$ cat config.mk
export PLATFORM = ihp-sg13g2
export DESIGN_NAME = sysid_check_ctrl_flat
export DESIGN_NICKNAME = d
export VERILOG_FILES = /design/src/rtl/sysid_check_ctrl_if.sv /design/src/rtl/sysid_check_ctrl.sv /design/src/flat_wrapper.sv
export SDC_FILE = /design/constraint.sdc
export NUM_CORES = 1
export LEC_CHECK = 0
export ABC_AREA = 1
export BUFFER_PORTS_ARGS = -buffer_cell sg13g2_buf_2
export CAP_MARGIN = 10
export CORE_ASPECT_RATIO = 1.5
export CORE_MARGIN = 22
export CORE_UTILIZATION = 35
export DETAILED_ROUTE_END_ITERATION = 8
export GPL_ROUTABILITY_DRIVEN = 1
export PLACE_DENSITY = 0.65
export SKIP_CTS_REPAIR_TIMING = 1
export SLEW_MARGIN = 20
export SYNTH_ARGS = -nofsm -noshare
export SYNTH_HDL_FRONTEND = slang
export SYNTH_SLANG_ARGS = --single-unit
$ cat constraint.sdc
create_clock -name clock -period 1.5 [get_ports clock]
set_input_delay 0.15 -clock clock [delete_from_list [all_inputs] [get_ports clock]]
set_output_delay 0.15 -clock clock [all_outputs]
set_load 0.01 [all_outputs]
$ cat src/rtl/sysid_check_ctrl_if.sv
// Avalon-MM read-only bus between the sysid checker (master) and the sysid slave.
// Valid/ready rule: a read is presented while avm_read=1 and completes in the first cycle avm_waitrequest=0.
interface sysid_check_ctrl_if;
    logic        avm_address;
    logic        avm_read;
    logic [31:0] avm_readdata;
    logic        avm_waitrequest;

    modport master (
        output avm_address,
        output avm_read,
        input  avm_readdata,
        input  avm_waitrequest
    );

    modport slave (
        input  avm_address,
        input  avm_read,
        output avm_readdata,
        output avm_waitrequest
    );
endinterface

$ cat src/rtl/sysid_check_ctrl.sv
// Boot-time sysid checker: reads the ID word (and optionally the timestamp) and gates the motor enable.
// Optional timestamp read/compare is built when SYSID_CHECK_TS_EN is defined.
module sysid_check_ctrl #(
    parameter logic [31:0] EXPECTED_ID = 32'd67108864,
    parameter logic [31:0] EXPECTED_TS = 32'd1414746992,
    parameter int unsigned TIMEOUT     = 255,
    parameter int unsigned MAX_RETRY   = 3
) (
    input  logic                      clock,
    input  logic                      reset,
    input  logic                      start,
    sysid_check_ctrl_if.master        avm,
    output logic                      busy,
    output logic                      done,
    output logic                      pass,
    output logic [1:0]                fail_code,
    output logic [31:0]               id_value,
    output logic [31:0]               ts_value,
    output logic                      motor_enable,
    output logic [2:0]                dbg_state
);

    typedef enum logic [2:0] {
        IDLE  = 3'd0,
        RD_ID = 3'd1,
        RD_TS = 3'd2,
        PASS  = 3'd3,
        FAIL  = 3'd4
    } state_t;

    localparam logic [15:0] TIMEOUT_M1 = 16'(TIMEOUT - 1);
    localparam logic [3:0]  MAX_RETRY_C = 4'(MAX_RETRY);

    localparam logic [1:0] FC_NONE    = 2'd0;
    localparam logic [1:0] FC_ID      = 2'd1;
    localparam logic [1:0] FC_TS      = 2'd2;
    localparam logic [1:0] FC_TIMEOUT = 2'd3;

    state_t      state_q, state_d;
    logic [15:0] wait_cnt_q, wait_cnt_d;
    logic [3:0]  retry_cnt_q, retry_cnt_d;
    logic        holdoff_q, holdoff_d;
    logic        done_q, done_d;
    logic [1:0]  fail_code_q, fail_code_d;
    logic [31:0] id_value_q, id_value_d;
    logic [31:0] ts_value_q, ts_value_d;

    logic in_read;
    logic read_active;
    logic grant;
    logic expire;

    always_comb begin
        in_read     = (state_q == RD_ID) || (state_q == RD_TS);
        // holdoff_q marks the one idle cycle between a timed-out attempt and its retry
        read_active = in_read && !holdoff_q;
        grant       = read_active && !avm.avm_waitrequest;
        expire      = read_active && avm.avm_waitrequest && (wait_cnt_q >= TIMEOUT_M1);
    end

    always_comb begin
        state_d     = state_q;
        wait_cnt_d  = 16'd0;
        retry_cnt_d = retry_cnt_q;
        holdoff_d   = 1'b0;
        done_d      = 1'b0;
        fail_code_d = fail_code_q;
        id_value_d  = id_value_q;
        ts_value_d  = ts_value_q;

        if (read_active && avm.avm_waitrequest && !expire && (wait_cnt_q != 16'hFFFF)) begin
            wait_cnt_d = wait_cnt_q + 16'd1;
        end

        case (state_q)
            IDLE: begin
                state_d     = RD_ID;
                retry_cnt_d = 4'd0;
            end

            RD_ID: begin
                if (grant) begin
                    id_value_d = avm.avm_readdata;
                    if (avm.avm_readdata == EXPECTED_ID) begin
`ifdef SYSID_CHECK_TS_EN
                        state_d = RD_TS;
`else
                        state_d = PASS;
                        done_d  = 1'b1;
`endif
                    end else begin
                        state_d     = FAIL;
                        fail_code_d = FC_ID;
                        done_d      = 1'b1;
                    end
                end
            end

`ifdef SYSID_CHECK_TS_EN
            RD_TS: begin
                if (grant) begin
                    ts_value_d = avm.avm_readdata;
                    if (avm.avm_readdata == EXPECTED_TS) begin
                        state_d = PASS;
                    end else begin
                        state_d     = FAIL;
                        fail_code_d = FC_TS;
                    end
                    done_d = 1'b1;
                end
            end
`endif

            PASS, FAIL: begin
                if (start) begin
                    state_d     = RD_ID;
                    fail_code_d = FC_NONE;
                    retry_cnt_d = 4'd0;
                end
            end

            default: begin
                state_d = IDLE;
            end
        endcase

        // Timeout handling is shared by both read states; retry_cnt never exceeds MAX_RETRY.
        if (expire) begin
            if (retry_cnt_q >= MAX_RETRY_C) begin
                state_d     = FAIL;
                fail_code_d = FC_TIMEOUT;
                done_d      = 1'b1;
            end else begin
                retry_cnt_d = retry_cnt_q + 4'd1;
                holdoff_d   = 1'b1;
            end
        end
    end

    always_ff @(posedge clock) begin
        if (reset) begin
            state_q     <= IDLE;
            wait_cnt_q  <= 16'd0;
            retry_cnt_q <= 4'd0;
            holdoff_q   <= 1'b0;
            done_q      <= 1'b0;
            fail_code_q <= FC_NONE;
            id_value_q  <= 32'd0;
            ts_value_q  <= 32'd0;
        end else begin
            state_q     <= state_d;
            wait_cnt_q  <= wait_cnt_d;
            retry_cnt_q <= retry_cnt_d;
            holdoff_q   <= holdoff_d;
            done_q      <= done_d;
            fail_code_q <= fail_code_d;
            id_value_q  <= id_value_d;
            ts_value_q  <= ts_value_d;
        end
    end

    assign avm.avm_read    = read_active;
    assign avm.avm_address = (state_q == RD_TS);
    assign busy            = in_read;
    assign done            = done_q;
    assign pass            = (state_q == PASS);
    assign motor_enable    = (state_q == PASS);
    assign fail_code       = fail_code_q;
    assign id_value        = id_value_q;
    assign ts_value        = ts_value_q;
    assign dbg_state       = state_q;

endmodule

$ cat src/flat_wrapper.sv
// flat-port wrapper written by rule: the top's interface ports become plain ports
module sysid_check_ctrl_flat 
#(
    parameter logic [31:0] EXPECTED_ID = 32'd67108864,
    parameter logic [31:0] EXPECTED_TS = 32'd1414746992,
    parameter int unsigned TIMEOUT     = 255,
    parameter int unsigned MAX_RETRY   = 3
)
  (clock, reset, start, busy, done, pass, fail_code, id_value, ts_value, motor_enable, dbg_state, avm_avm_address, avm_avm_read, avm_avm_readdata, avm_avm_waitrequest);
  sysid_check_ctrl_if avm_i ();
  input  logic clock;
  input  logic reset;
  input  logic start;
  output logic busy;
  output logic done;
  output logic pass;
  output logic [1:0] fail_code;
  output logic [31:0] id_value;
  output logic [31:0] ts_value;
  output logic motor_enable;
  output logic [2:0] dbg_state;
  output wire logic [$bits(avm_i.avm_address)-1:0] avm_avm_address;
  output wire logic [$bits(avm_i.avm_read)-1:0] avm_avm_read;
  input wire logic [$bits(avm_i.avm_readdata)-1:0] avm_avm_readdata;
  input wire logic [$bits(avm_i.avm_waitrequest)-1:0] avm_avm_waitrequest;
  assign avm_avm_address = avm_i.avm_address;
  assign avm_avm_read = avm_i.avm_read;
  assign avm_i.avm_readdata = avm_avm_readdata;
  assign avm_i.avm_waitrequest = avm_avm_waitrequest;
  sysid_check_ctrl #(.EXPECTED_ID(EXPECTED_ID), .EXPECTED_TS(EXPECTED_TS), .TIMEOUT(TIMEOUT), .MAX_RETRY(MAX_RETRY)) u_core (.clock(clock), .reset(reset), .start(start), .avm(avm_i), .busy(busy), .done(done), .pass(pass), .fail_code(fail_code), .id_value(id_value), .ts_value(ts_value), .motor_enable(motor_enable), .dbg_state(dbg_state));
endmodule
==> Word-level counts from Yosys, hierarchy flattened <==
Index checks and enable logic that the tools add are counted.
{ "word_totals": {"regBits": 59, "in_bits": 36, "out_inout_bits": 75, "wordCells": 55} }
{ "op_classes": {"n_addsub": 2, "magnitude_cmp": 2, "eq_ne": 6, "mux": 21, "n_bitwise": 2, "n_reduce_logical": 15} }
{ "op_table": {"columns": ["op", "count"], "rows": [
  ["32-bit by 27-bit equality test with 1-bit output (second input constant)", 1],
  ["16-bit by 1-bit adder with 16-bit output (second input constant)", 1],
  ["16-bit by 8-bit greater-or-equal comparator with 1-bit output (second input constant)", 1],
  ["16-bit != test (second input constant)", 1],
  ["3-bit two-way mux", 5],
  ["4-bit two-way mux", 3],
  ["2-bit two-way mux", 5],
  ["3-bit one-hot mux with 3 select lines", 1],
  ["4-bit one-hot mux with 2 select lines", 1],
  ["3-bit by 2-bit equality test with 1-bit output (second input constant)", 2],
  ["1-bit logical AND", 6],
  ["2-bit OR reduction", 3],
  ["1-bit two-way mux", 5],
  ["4-bit by 1-bit adder with 4-bit output (second input constant)", 1],
  ["4-bit by 2-bit greater-or-equal comparator with 1-bit output (second input constant)", 1],
  ["2-bit one-hot mux with 2 select lines", 1],
  ["3-bit by 1-bit equality test with 1-bit output (second input constant)", 1],
  ["3-bit equality test (second input constant)", 1],
  ["1-bit zero test", 3],
  ["3-bit zero test", 1],
  ["1-bit inverter", 2],
  ["2-bit AND reduction", 1],
  ["1-bit logical OR", 1]
]} }

==> Logic depth before layout (Yosys ltp) <==
Gate-level depths: netlist of run 1.
{ "depth": {"ltp_word": 10, "ltp_mapped": 9, "depth_no_buf": 9} }

==> Least setup slack after synthesis of run 1 <==
No wires, ideal clock.
{ "synth_path": {"path_kind": "register to register", "startpoint": "register u_core.state_q[2], in the netlist u_core.dbg_state[2]", "endpoint": "register u_core.id_value_q[10], in the netlist u_core.id_value[10]", "setup_time_ns": 0.123, "arrival_time_ns": 0.945, "t_required_ns": 1.377, "setup_slack_ns": 0.432, "stages_incl_launch_ff": 7, "path_cell_list": "dfrbpq_1 -> inv_8 -> nand2_2 -> nor4_2 -> buf_8 -> buf_16 -> a21oi_2"} }
{ "synth_via": {"elab_chain_len": 5} }
{ "synth_rtl": {"columns": ["element", "line", "source"], "rows": [
  ["start, declared", "sysid_check_ctrl.sv:39", "state_t state_q, state_d;"],
  ["start signal, assigned", "sysid_check_ctrl.sv:151", "state_q <= state_d;"],
  ["3-bit by 1-bit equality test with 1-bit output or 3-bit by 2-bit equality test with 1-bit output (tied branches)", "sysid_check_ctrl.sv:54, sysid_check_ctrl.sv:75", null],
  ["1-bit logical OR", "sysid_check_ctrl.sv:54", "in_read = (state_q == RD_ID) || (state_q == RD_TS);"],
  ["1-bit logical AND", "sysid_check_ctrl.sv:56", "read_active = in_read && !holdoff_q;"],
  ["1-bit logical AND", "sysid_check_ctrl.sv:57", "grant = read_active && !avm.avm_waitrequest;"],
  ["2-bit AND reduction (no line) *", null, null],
  ["end signal, assigned", "sysid_check_ctrl.sv:157", "id_value_q <= id_value_d;"],
  ["end, declared", "sysid_check_ctrl.sv:45", "logic [31:0] id_value_q, id_value_d;"]
]} }
Mark *: on every way between the ends. The rest lies on a longest branch, timed or not.
A chain may end at the register's enable or synchronous reset.

==> Final worst setup path of run 1 <==
{ "layout_path": {"startpoint": "register u_core.state_q[2], in the netlist u_core.dbg_state[2]", "endpoint": "register u_core.id_value_q[11], in the netlist u_core.id_value[11]"} }
Same word-level chain as after synthesis.

==> results of run 1 <==
final timing paths:
kind / slack (ps) / cells past startpoint / endpoint
setup / recovery: 290 / 8 / u_core.id_value[11]
hold / removal: 40 / 3 / u_core.id_value[1]
setup reg to reg: 290 / 8 / u_core.id_value[11]
hold reg to reg: 270 / 1 / u_core.wait_cnt_q[0]
routing by layer:
metal	track usage (%)	vias up	part of all wire [%]
Metal2	13.2	991	54
Metal4	0	0	0.33
Metal5	0	-	0
Metal1	-	1341	-
Metal3	8.36	11	45
worst register-to-register path, stage by stage, from the launching register on:
cell and delay, ps:
dfrbpq_1 230, inv_8 40, nand2_2 60, nor4_2 130
buf_8 130, buf_1 160, buf_2 180, o21ai_1 90
a21oi_2 60
power groups by stage:
stage | sequential (mW) | combinational (mW) | clock, mW
final | 2.26 | 0.327 | 2.18
after floorplan | 2.29 | 0.216 | 0
after detailed placement | 2.28 | 0.321 | 0
after global routing | 2.27 | 0.367 | 2.28
after global placement | 2.28 | 0.315 | 0
after CTS | 2.26 | 0.322 | 2.22
final cells by class:
| type | instances | share of cell area (%) |
|---|---|---|
| sequential | 59 | 39.3 |
| multi-input combinational | 183 | 23.6 |
| timing repair buffer | 97 | 12.1 |
| clock buffer | 17 | 10.2 |
| tie | 99 | 9.78 |
| inverter | 59 | 4.57 |
| clock inverter | 5 | 0.370 |
state kept, by name, summed over array words and instances (netlist names):
register and count:
u_core.retry_cnt_q 4, u_core.fail_code 2, u_core.wait_cnt_q 16, u_core.id_value 32
u_core.holdoff_q 1, u_core.done 1, u_core.dbg_state 3
placed cells by master (no fill, tap or decap), types with 2 or more instances in the layout:
cell type and n:
a21oi_1 7, a21oi_2 33, buf_1 10, buf_16 16, buf_2 84, buf_8 2
dfrbpq_1 59, inv_1 62, nand2_1 31, nand2_2 3, nand3_1 9, nor2_1 43
nor2b_1 7, nor3_1 7, o21ai_1 37, tiehi 59, tielo 40
logic make-up after synthesis:
| kind of cell | synth area share, % |
|---|---|
| flops | 52.7 |
| simple gates | 15.1 |
| other cells | 0.264 |
| xor+xnor | 0.529 |
| buf+inv | 15.4 |
| compound gates | 16.0 |
==> qor.csv, run 1 <==
metric,value,unit
min-delay-start,avm_avm_readdata[1],
syn_to_final_growth,33.9,%
avgSynthCellArea,15.8,um^2
globalRouteTotalUtil,5.24,%
fillers,957,
combPwrFrac,6.9,%
crit_path_start_kind,flop,
power.leakage,540,nW
grt_max_degree,17,
cp_top_family,buffers and inverters,
dr_wl_metal3,4.83,mm
cp_max_fo,8,
fin_ws,286,ps
cp.arrival,1380,ps
cts_tree,done,
crit_path_start,u_core.dbg_state[2],
die_h,197,um
p_sw_share,17.0,%
finalSetupViolations,0,
firstDrtPassIters,4,
fmax,824,MHz
vias_per_cell,4.51,
numCtsBuffers,17,
antenna_found_initial,0,
taps,0,
synthTopCellsByArea,"dfrbpq_1 (53%), a21oi_2 (8.7%), o21ai_1 (6.1%)",
yosysWarnings,1,
irDropWorstVdd,0.00528,V
yosysMostFrequentCell,dfrbpq_1,
drive_above_1_share,27.4,%
tightestPinTransition,216,ps
end_kind,flop,
synth_top_area_share,52.7,%
tns,0,ps
syn_inst,348,
place_area,0.00655,mm^2
synth_flop_cell,dfrbpq_1,
drv_cap,0,
status,"complete, but fails checks",
instances_no_fill,519,
multi_input_area,0.00174,mm^2
core_area,0.0154,mm^2
drv_slew,0,
finalHoldViolCount,0,
pre_cts_ws,309,ps
rr_startpoint,u_core.dbg_state[2],
metal4_length,35,um
crit_slowest_cell,dfrbpq_1,
hold_class,in -> reg,
clock_latency,290,ps
drc,0,
yosys-top-cells-count,"dfrbpq_1 (59), inv_1 (57), nor2_1 (43)",
ys_ff_latch,59,
cp_num_buf_inv,4,
ys_seq_area_share,52.7,%
period_share,80.9,%
synth_area,0.00549,mm^2
synth_top_area_cell,dfrbpq_1,
io_pins,111,
power.share.clock,45.7,%
drt_iter0_markers,120,
fin_hold_ws,35.8,ps
clock_path_buffers,2,
core.rowCount,40,
intPower,3.96,mW
place.gp.congestion,0.593,
register_area,0.00289,mm^2
grt_pass1_vias,2469,
num_vias,2343,
cts.sinks,59,
total_power,4.77,mW
wire_per_inst,20.5,um
n_antenna_cell,0,
wl_metal2,5.77,mm
grt_pass1_wl,16.3,mm
worstPathCellList,inv_8 > nand2_2 > nor4_2 > buf_8 > buf_1 > buf_2 > o21ai_1 > a21oi_2,
die-area,0.0289,mm^2
wirelength,10.6,mm
fin_util,47.7,%
slew_headroom,91.4,%
io_buffers,78,
yosysUniqueCellTypes,25,
place_hpwl,8.95,mm
cpPeakStageDelay,230,ps
placed_cells,496,
htreeDepth,4,
die-width,146,um
p_seq_share,47.4,%
fin_skew,5.24,ps
violations,max-fanout violations,
start_util,35.7,%
rsz0062_at_grt,no,
drv_fanout,1,
period_needed,1210,ps
grt-ovfl-total,0,
ant_nets,0,
required,1670,ps
p_sw,0.812,mW
path_class,reg -> reg,
cts-root-buf,buf_8,
p_per_area,650,mW/mm^2
final_area,0.00735,mm^2
path_clk_slew,30,ps
fin_nets,552,
(Power assumes the default switching activity.)
==> run 2: changes to the inputs <==
--- a/config.mk
+++ b/config.mk
@@ -5,7 +5,7 @@
 export SDC_FILE = /design/constraint.sdc
 export NUM_CORES = 1
 export LEC_CHECK = 0
-export ABC_AREA = 1
+export ABC_AREA = 0
 export BUFFER_PORTS_ARGS = -buffer_cell sg13g2_buf_2
 export CAP_MARGIN = 10
 export CORE_ASPECT_RATIO = 1.5
==> constraint.sdc (replaced) <==
create_clock -name clock -period 1.2 [get_ports clock]
set_input_delay 0.12 -clock clock [delete_from_list [all_inputs] [get_ports clock]]
set_output_delay 0.12 -clock clock [all_outputs]
set_load 0.01 [all_outputs]
==> run 2 against run 1 <==
Non-clock buffer count rose by 34; clock skew rose by 4.5 ps; critical endpoint is now pass; the run still ends with max-fanout violations unresolved; critical path depth fell by 4; final area rose by 5.0%; sequential share of layout area fell by 1.8 points; clock power rose by 25%; final cell count fell by 3.5%; core utilization rose by 4.7 points.
==> qor.csv, run 2 <==
metric,value,unit,change
grt_max_degree,17,,unchanged
period_share,92.6,%,
firstDrtPassIters,4,,unchanged
cts.sinks,59,,unchanged
crit_path_start_kind,flop,,
path_class,reg -> out,,
syn_to_final_growth,46.9,%,
required,1080,ps,-590 ps
io_buffers,78,,unchanged
fillers,839,,-12%
fin_hold_ws,9.13,ps,-26.6 ps
power.leakage,492,nW,-8.9%
ant_nets,0,,unchanged
drc,0,,unchanged
syn_inst,297,,-15%
reg2reg_depth,8,,unchanged
synth_top_area_share,55.1,%,+2.4 points
antenna_found_initial,0,,unchanged
start_util,35.7,%,about the same
cp.arrival,990,ps,-390 ps
cts_tree,done,,
num_vias,2366,,+0.98%
grt-ovfl-total,0,,unchanged
total_power,5.90,mW,+24%
finalHoldViolCount,0,,unchanged
grt_pass1_vias,2495,,+1.1%
fmax,900,MHz,
crit_slowest_cell,dfrbpq_1,,
dr_wl_metal3,4.43,mm,-8.3%
wirelength,11.4,mm,+7.5%
layout_common_cells,"buf_2 (89), tiehi (59), dfrbpq_1 (58), nand2_1 (42), tielo (40)",,
n_antenna_cell,0,,unchanged
yosysUniqueCellTypes,32,,+28%
place_hpwl,8.95,mm,about the same
slew_headroom,89.6,%,-1.8 points
synthTopCellsByArea,"dfrbpq_1 (55%), a21oi_2 (8.0%), nand2_2 (6.0%)",,
p_per_area,766,mW/mm^2,+18%
end_kind,primary output,,
drv_fanout,1,,unchanged
cpPeakStageDelay,210,ps,-20 ps
yosysMostFrequentCell,dfrbpq_1,,
rsz0062_at_grt,no,,
fin_skew,9.74,ps,+4.50 ps
register_area,0.00289,mm^2,about the same
final_common_cell,buf_2,,
status,"complete, but fails checks",,
io_pins,111,,unchanged
ys_ff_latch,59,,unchanged
place.gp.congestion,0.530,,-11%
vias_per_cell,4.72,,+4.6%
globalRouteTotalUtil,5.67,%,+0.43 points
multi_input_area,0.00193,mm^2,+11%
die-area,0.0279,mm^2,-3.2%
ys_seq_area_share,55.1,%,+2.4 points
worstPathCellList,buf_1 > inv_1 > and3_1 > buf_2,,
synth_flop_cell,dfrbpq_1,,
yosysWarnings,1,,unchanged
hold_class,in -> reg,,
wire_per_inst,22.8,um,+11%
avgSynthCellArea,17.7,um^2,+12%
min_delay_path_depth,3,,unchanged
drv_cap,0,,unchanged
finalSetupViolations,0,,unchanged
synth_area,0.00525,mm^2,-4.4%
cts-root-buf,buf_8,,
taps,0,,unchanged
tightestPinTransition,260,ps,+44.2 ps
crit_cells,4,,-4
cp_num_buf_inv,3,,-1
tns,0,ps,unchanged
violations,max-fanout violations,,
irDropWorstVdd,0.00452,V,-14%
metal4_length,72,um,+110%
cp_max_fo,5,,-3
clock_path_buffers,2,,unchanged
grt_pass1_wl,16.7,mm,+2.6%
cp_top_family,buffers and inverters,,
core_area,0.0147,mm^2,-4.3%
drt_iter0_markers,130,,+8.3%
die-width,144,um,-1.5%
fin_nets,534,,-3.3%
numCtsBuffers,17,,unchanged
core.rowCount,39,,-2.5%
die_h,194,um,-1.7%
clock_latency,290,ps,about the same
drv_slew,0,,unchanged
largest_reg_flops,32,,unchanged
period_needed,1110,ps,
path_clk_slew,30,ps,about the same
htreeDepth,4,,unchanged
yosys-top-cells-count,"dfrbpq_1 (59), nand2_1 (42), buf_1 (39)",,
synth_top_area_cell,dfrbpq_1,,
drive_above_1_share,34.3,%,+7.0 points
wl_metal2,6.93,mm,+20%
run 2: per-layer routing:
layer   GRT usage [%]  up-vias  part of all wire [%]
Metal5              0        -                     0
Metal4              0        0                  0.63
Metal3           8.23       18                    39
Metal2           15.2     1035                    61
Metal1              -     1313                     -
run 2: per-stage QoR:
stage / utilization [%] / worst slack, ps / instance area, um^2 / cells
after global placement: 44.2 / 1.55 / 6500 / 453
after CTS: 49.5 / 52.4 / 7280 / 475
after floorplan: - / 83.3 / 5950 / 394
final: 52.4 / 89.2 / 7710 / 501
after global routing: 52.4 / 0.119 / 7710 / 501
after detailed placement: 44.2 / 1.76 / 6500 / 453
run 2: layout make-up:
cell class | instances | area share, %
clock buffers | 17 | 9.72
clock inverters | 5 | 0.353
inverters | 3 | 0.212
multi-input cells | 187 | 25.1
flip-flops and latches | 59 | 37.5
tie cells | 99 | 9.32
repair buffers | 131 | 17.9
run 2: worst paths after layout:
path                              start                     to  slack [ps]
setup / recovery    u_core.dbg_state[2]                   pass          90
hold / removal     avm_avm_readdata[22]    u_core.id_value[22]           9
setup reg to reg    u_core.dbg_state[0]    u_core.id_value[15]         100
hold reg to reg   u_core.retry_cnt_q[3]  u_core.retry_cnt_q[3]         270
run 2: report_power, final:
group | internal [mW] | switching, mW
sequential | 2.75 | 0.0235
combinational | 0.180 | 0.228
clock | 2.00 | 0.718
run 2: kinds of logic after synthesis:
family / Yosys count / synth area share, %
buffers and inverters: 49 / 7.85
AO/OA/AOI/OAI: 47 / 11.4
flip-flops: 59 / 55.1
other: 2 / 0.277
XOR/XNOR: 7 / 1.94
AND/OR/NAND/NOR: 132 / 23.1
multiplexers: 1 / 0.346
run 2: tightest hold or removal path, stage by stage:
cell,delay [ps]
buf_2,60
nand2_2,30
a21oi_2,40
==> run 3: changes to the inputs <==
--- a/config.mk
+++ b/config.mk
@@ -5,7 +5,7 @@
 export SDC_FILE = /design/constraint.sdc
 export NUM_CORES = 1
 export LEC_CHECK = 0
-export ABC_AREA = 0
+export ABC_AREA = 1
 export BUFFER_PORTS_ARGS = -buffer_cell sg13g2_buf_2
 export CAP_MARGIN = 10
 export CORE_ASPECT_RATIO = 1.5
==> constraint.sdc (replaced) <==
create_clock -name clock -period 1.2 [get_ports clock]
set_input_delay 0.24 -clock clock [delete_from_list [all_inputs] [get_ports clock]]
set_output_delay 0.24 -clock clock [all_outputs]
set_load 0.01 [all_outputs]
==> run 3 against run 2 <==
The flow still finishes with violations (max-fanout violations); maximum frequency down 3.6%; final cell count grew 6.8%; count of clock-buffer cells in the layout unchanged; clock power about the same; setup slack got worse by 41 ps; sequential power is 2% higher; critical endpoint is now avm_avm_read; largest cell class unchanged; largest power group unchanged.
==> qor.csv, run 3 (same netlist as run 1, synthesis figures left out) <==
metric,value,unit,change
numCtsBuffers,17,,unchanged
fin_nets,568,,+6.4%
power.leakage,533,nW,+8.4%
rrSetupSlack,60,ps,-40 ps
drv_cap,0,,unchanged
globalRouteTotalUtil,5.44,%,-0.23 points
finalSetupViolations,0,,unchanged
clock_path_buffers,2,,unchanged
largest_reg_flops,32,,unchanged
drv_slew,0,,unchanged
antenna_found_initial,0,,unchanged
crit_path_start,u_core.dbg_state[1],,
rr_startpoint,u_core.dbg_state[1],,
cts-root-buf,buf_8,,
slew_headroom,93.0,%,+3.4 points
layout_common_cells,"buf_2 (80), inv_1 (60), tiehi (59), dfrbpq_1 (56), nor2_1 (43)",,
irDropWorstVdd,0.00722,V,+60%
drive_above_1_share,28.2,%,-6.1 points
taps,0,,unchanged
status,"complete, but fails checks",,
core.rowCount,40,,+2.6%
clock_latency,290,ps,about the same
dr_wl_metal3,4.80,mm,+8.4%
num_vias,2382,,+0.68%
path_clk_slew,30,ps,about the same
die-area,0.0289,mm^2,+3.3%
firstDrtPassIters,4,,unchanged
io_pins,111,,unchanged
ant_nets,0,,unchanged
cp_num_buf_inv,3,,unchanged
metal4_length,130,um,+81%
cpPeakStageDelay,210,ps,about the same
total_power,6.00,mW,+1.7%
drt_iter0_markers,76,,-42%
fmax,868,MHz,-3.6%
cp.arrival,910,ps,-80 ps
cts.sinks,59,,unchanged
p_per_area,795,mW/mm^2,+3.9%
path_class,reg -> out,,
vias_per_cell,4.45,,-5.7%
cp_max_fo,4,,-1
highest_layer,Metal4,,
start_util,35.7,%,about the same
grt_max_degree,17,,unchanged
violations,max-fanout violations,,
wirelength,11.1,mm,-3.0%
end_kind,primary output,,
rsz0062_at_grt,yes,,
worstPathCellList,inv_4 > nand3_1 > nand2_2 > nand2_2 > inv_2 > buf_8,,
crit_path_start_kind,flop,,
wl_metal2,6.16,mm,-11%
htreeDepth,4,,unchanged
drc,0,,unchanged
grt_pass1_vias,2537,,+1.7%
place_hpwl,9.20,mm,+2.9%
fin_util,49.0,%,-3.4 points
required,960,ps,-120 ps
io_buffers,78,,unchanged
fin_skew,4.63,ps,-5.11 ps
n_antenna_cell,0,,unchanged
place.gp.congestion,0.600,,+13%
die-width,146,um,+1.6%
crit_top_cell,nand2_2,,
cts_tree,done,,
tightestPinTransition,175,ps,-84.9 ps
wire_per_inst,20.7,um,-9.2%
cp_top_family,simple AND/OR/NAND/NOR gates,,
grt-ovfl-total,0,,unchanged
finalHoldViolCount,0,,unchanged
min-delay-start,reset,,
period_share,96.0,%,+3.5 points
drv_fanout,1,,unchanged
final_common_cell,buf_2,,
period_needed,1150,ps,+41.5 ps
syn_to_final_growth,37.5,%,
core_area,0.0154,mm^2,+4.5%
die_h,197,um,+1.7%
crit_slowest_cell,dfrbpq_2,,
hold_class,in -> reg,,
grt_pass1_wl,16.8,mm,+0.82%
[run 3: cell type report]
class	instances	area (um^2)
inverters	59	343
flip-flops and latches	59	2900
clock inverters	5	27.2
multi-input cells	183	1740
tie cells	99	719
repair buffers	113	1070
clock buffers	17	749
fillers	928	7840
[run 3: per-layer routing]
layer | vias to the layer above | track usage, %
Metal1 | 1378 | -
Metal2 | 977 | 14.2
Metal3 | 27 | 8.31
Metal4 | 0 | 0
Metal5 | - | 0
[run 3: worst paths after layout]
check                              end  depth (start not counted)
hold / removal     u_core.fail_code[1]                          2
setup reg to reg    u_core.id_value[1]                          7
setup / recovery          avm_avm_read                          6
hold reg to reg   u_core.wait_cnt_q[0]                          1
[run 3: stage by stage]
stage                     hold WS, ps  setup slack [ps]  TNS, ps  cells  cell area [um^2]
final                            92.1              47.8        0    535              7550
after global routing             81.0             -29.8    -61.9    535              7550
after CTS                        84.1              -103     -103    523              7420
after detailed placement          271              41.8        0    501              6650
after global placement            262              65.1        0    501              6650
after floorplan                   246               132        0    445              6190
[run 3: power by group]
part	total (mW)	internal, mW	switching [mW]
Combinational	0.445	0.183	0.262
Clock	2.73	2.00	0.725
Sequential	2.83	2.79	0.0378
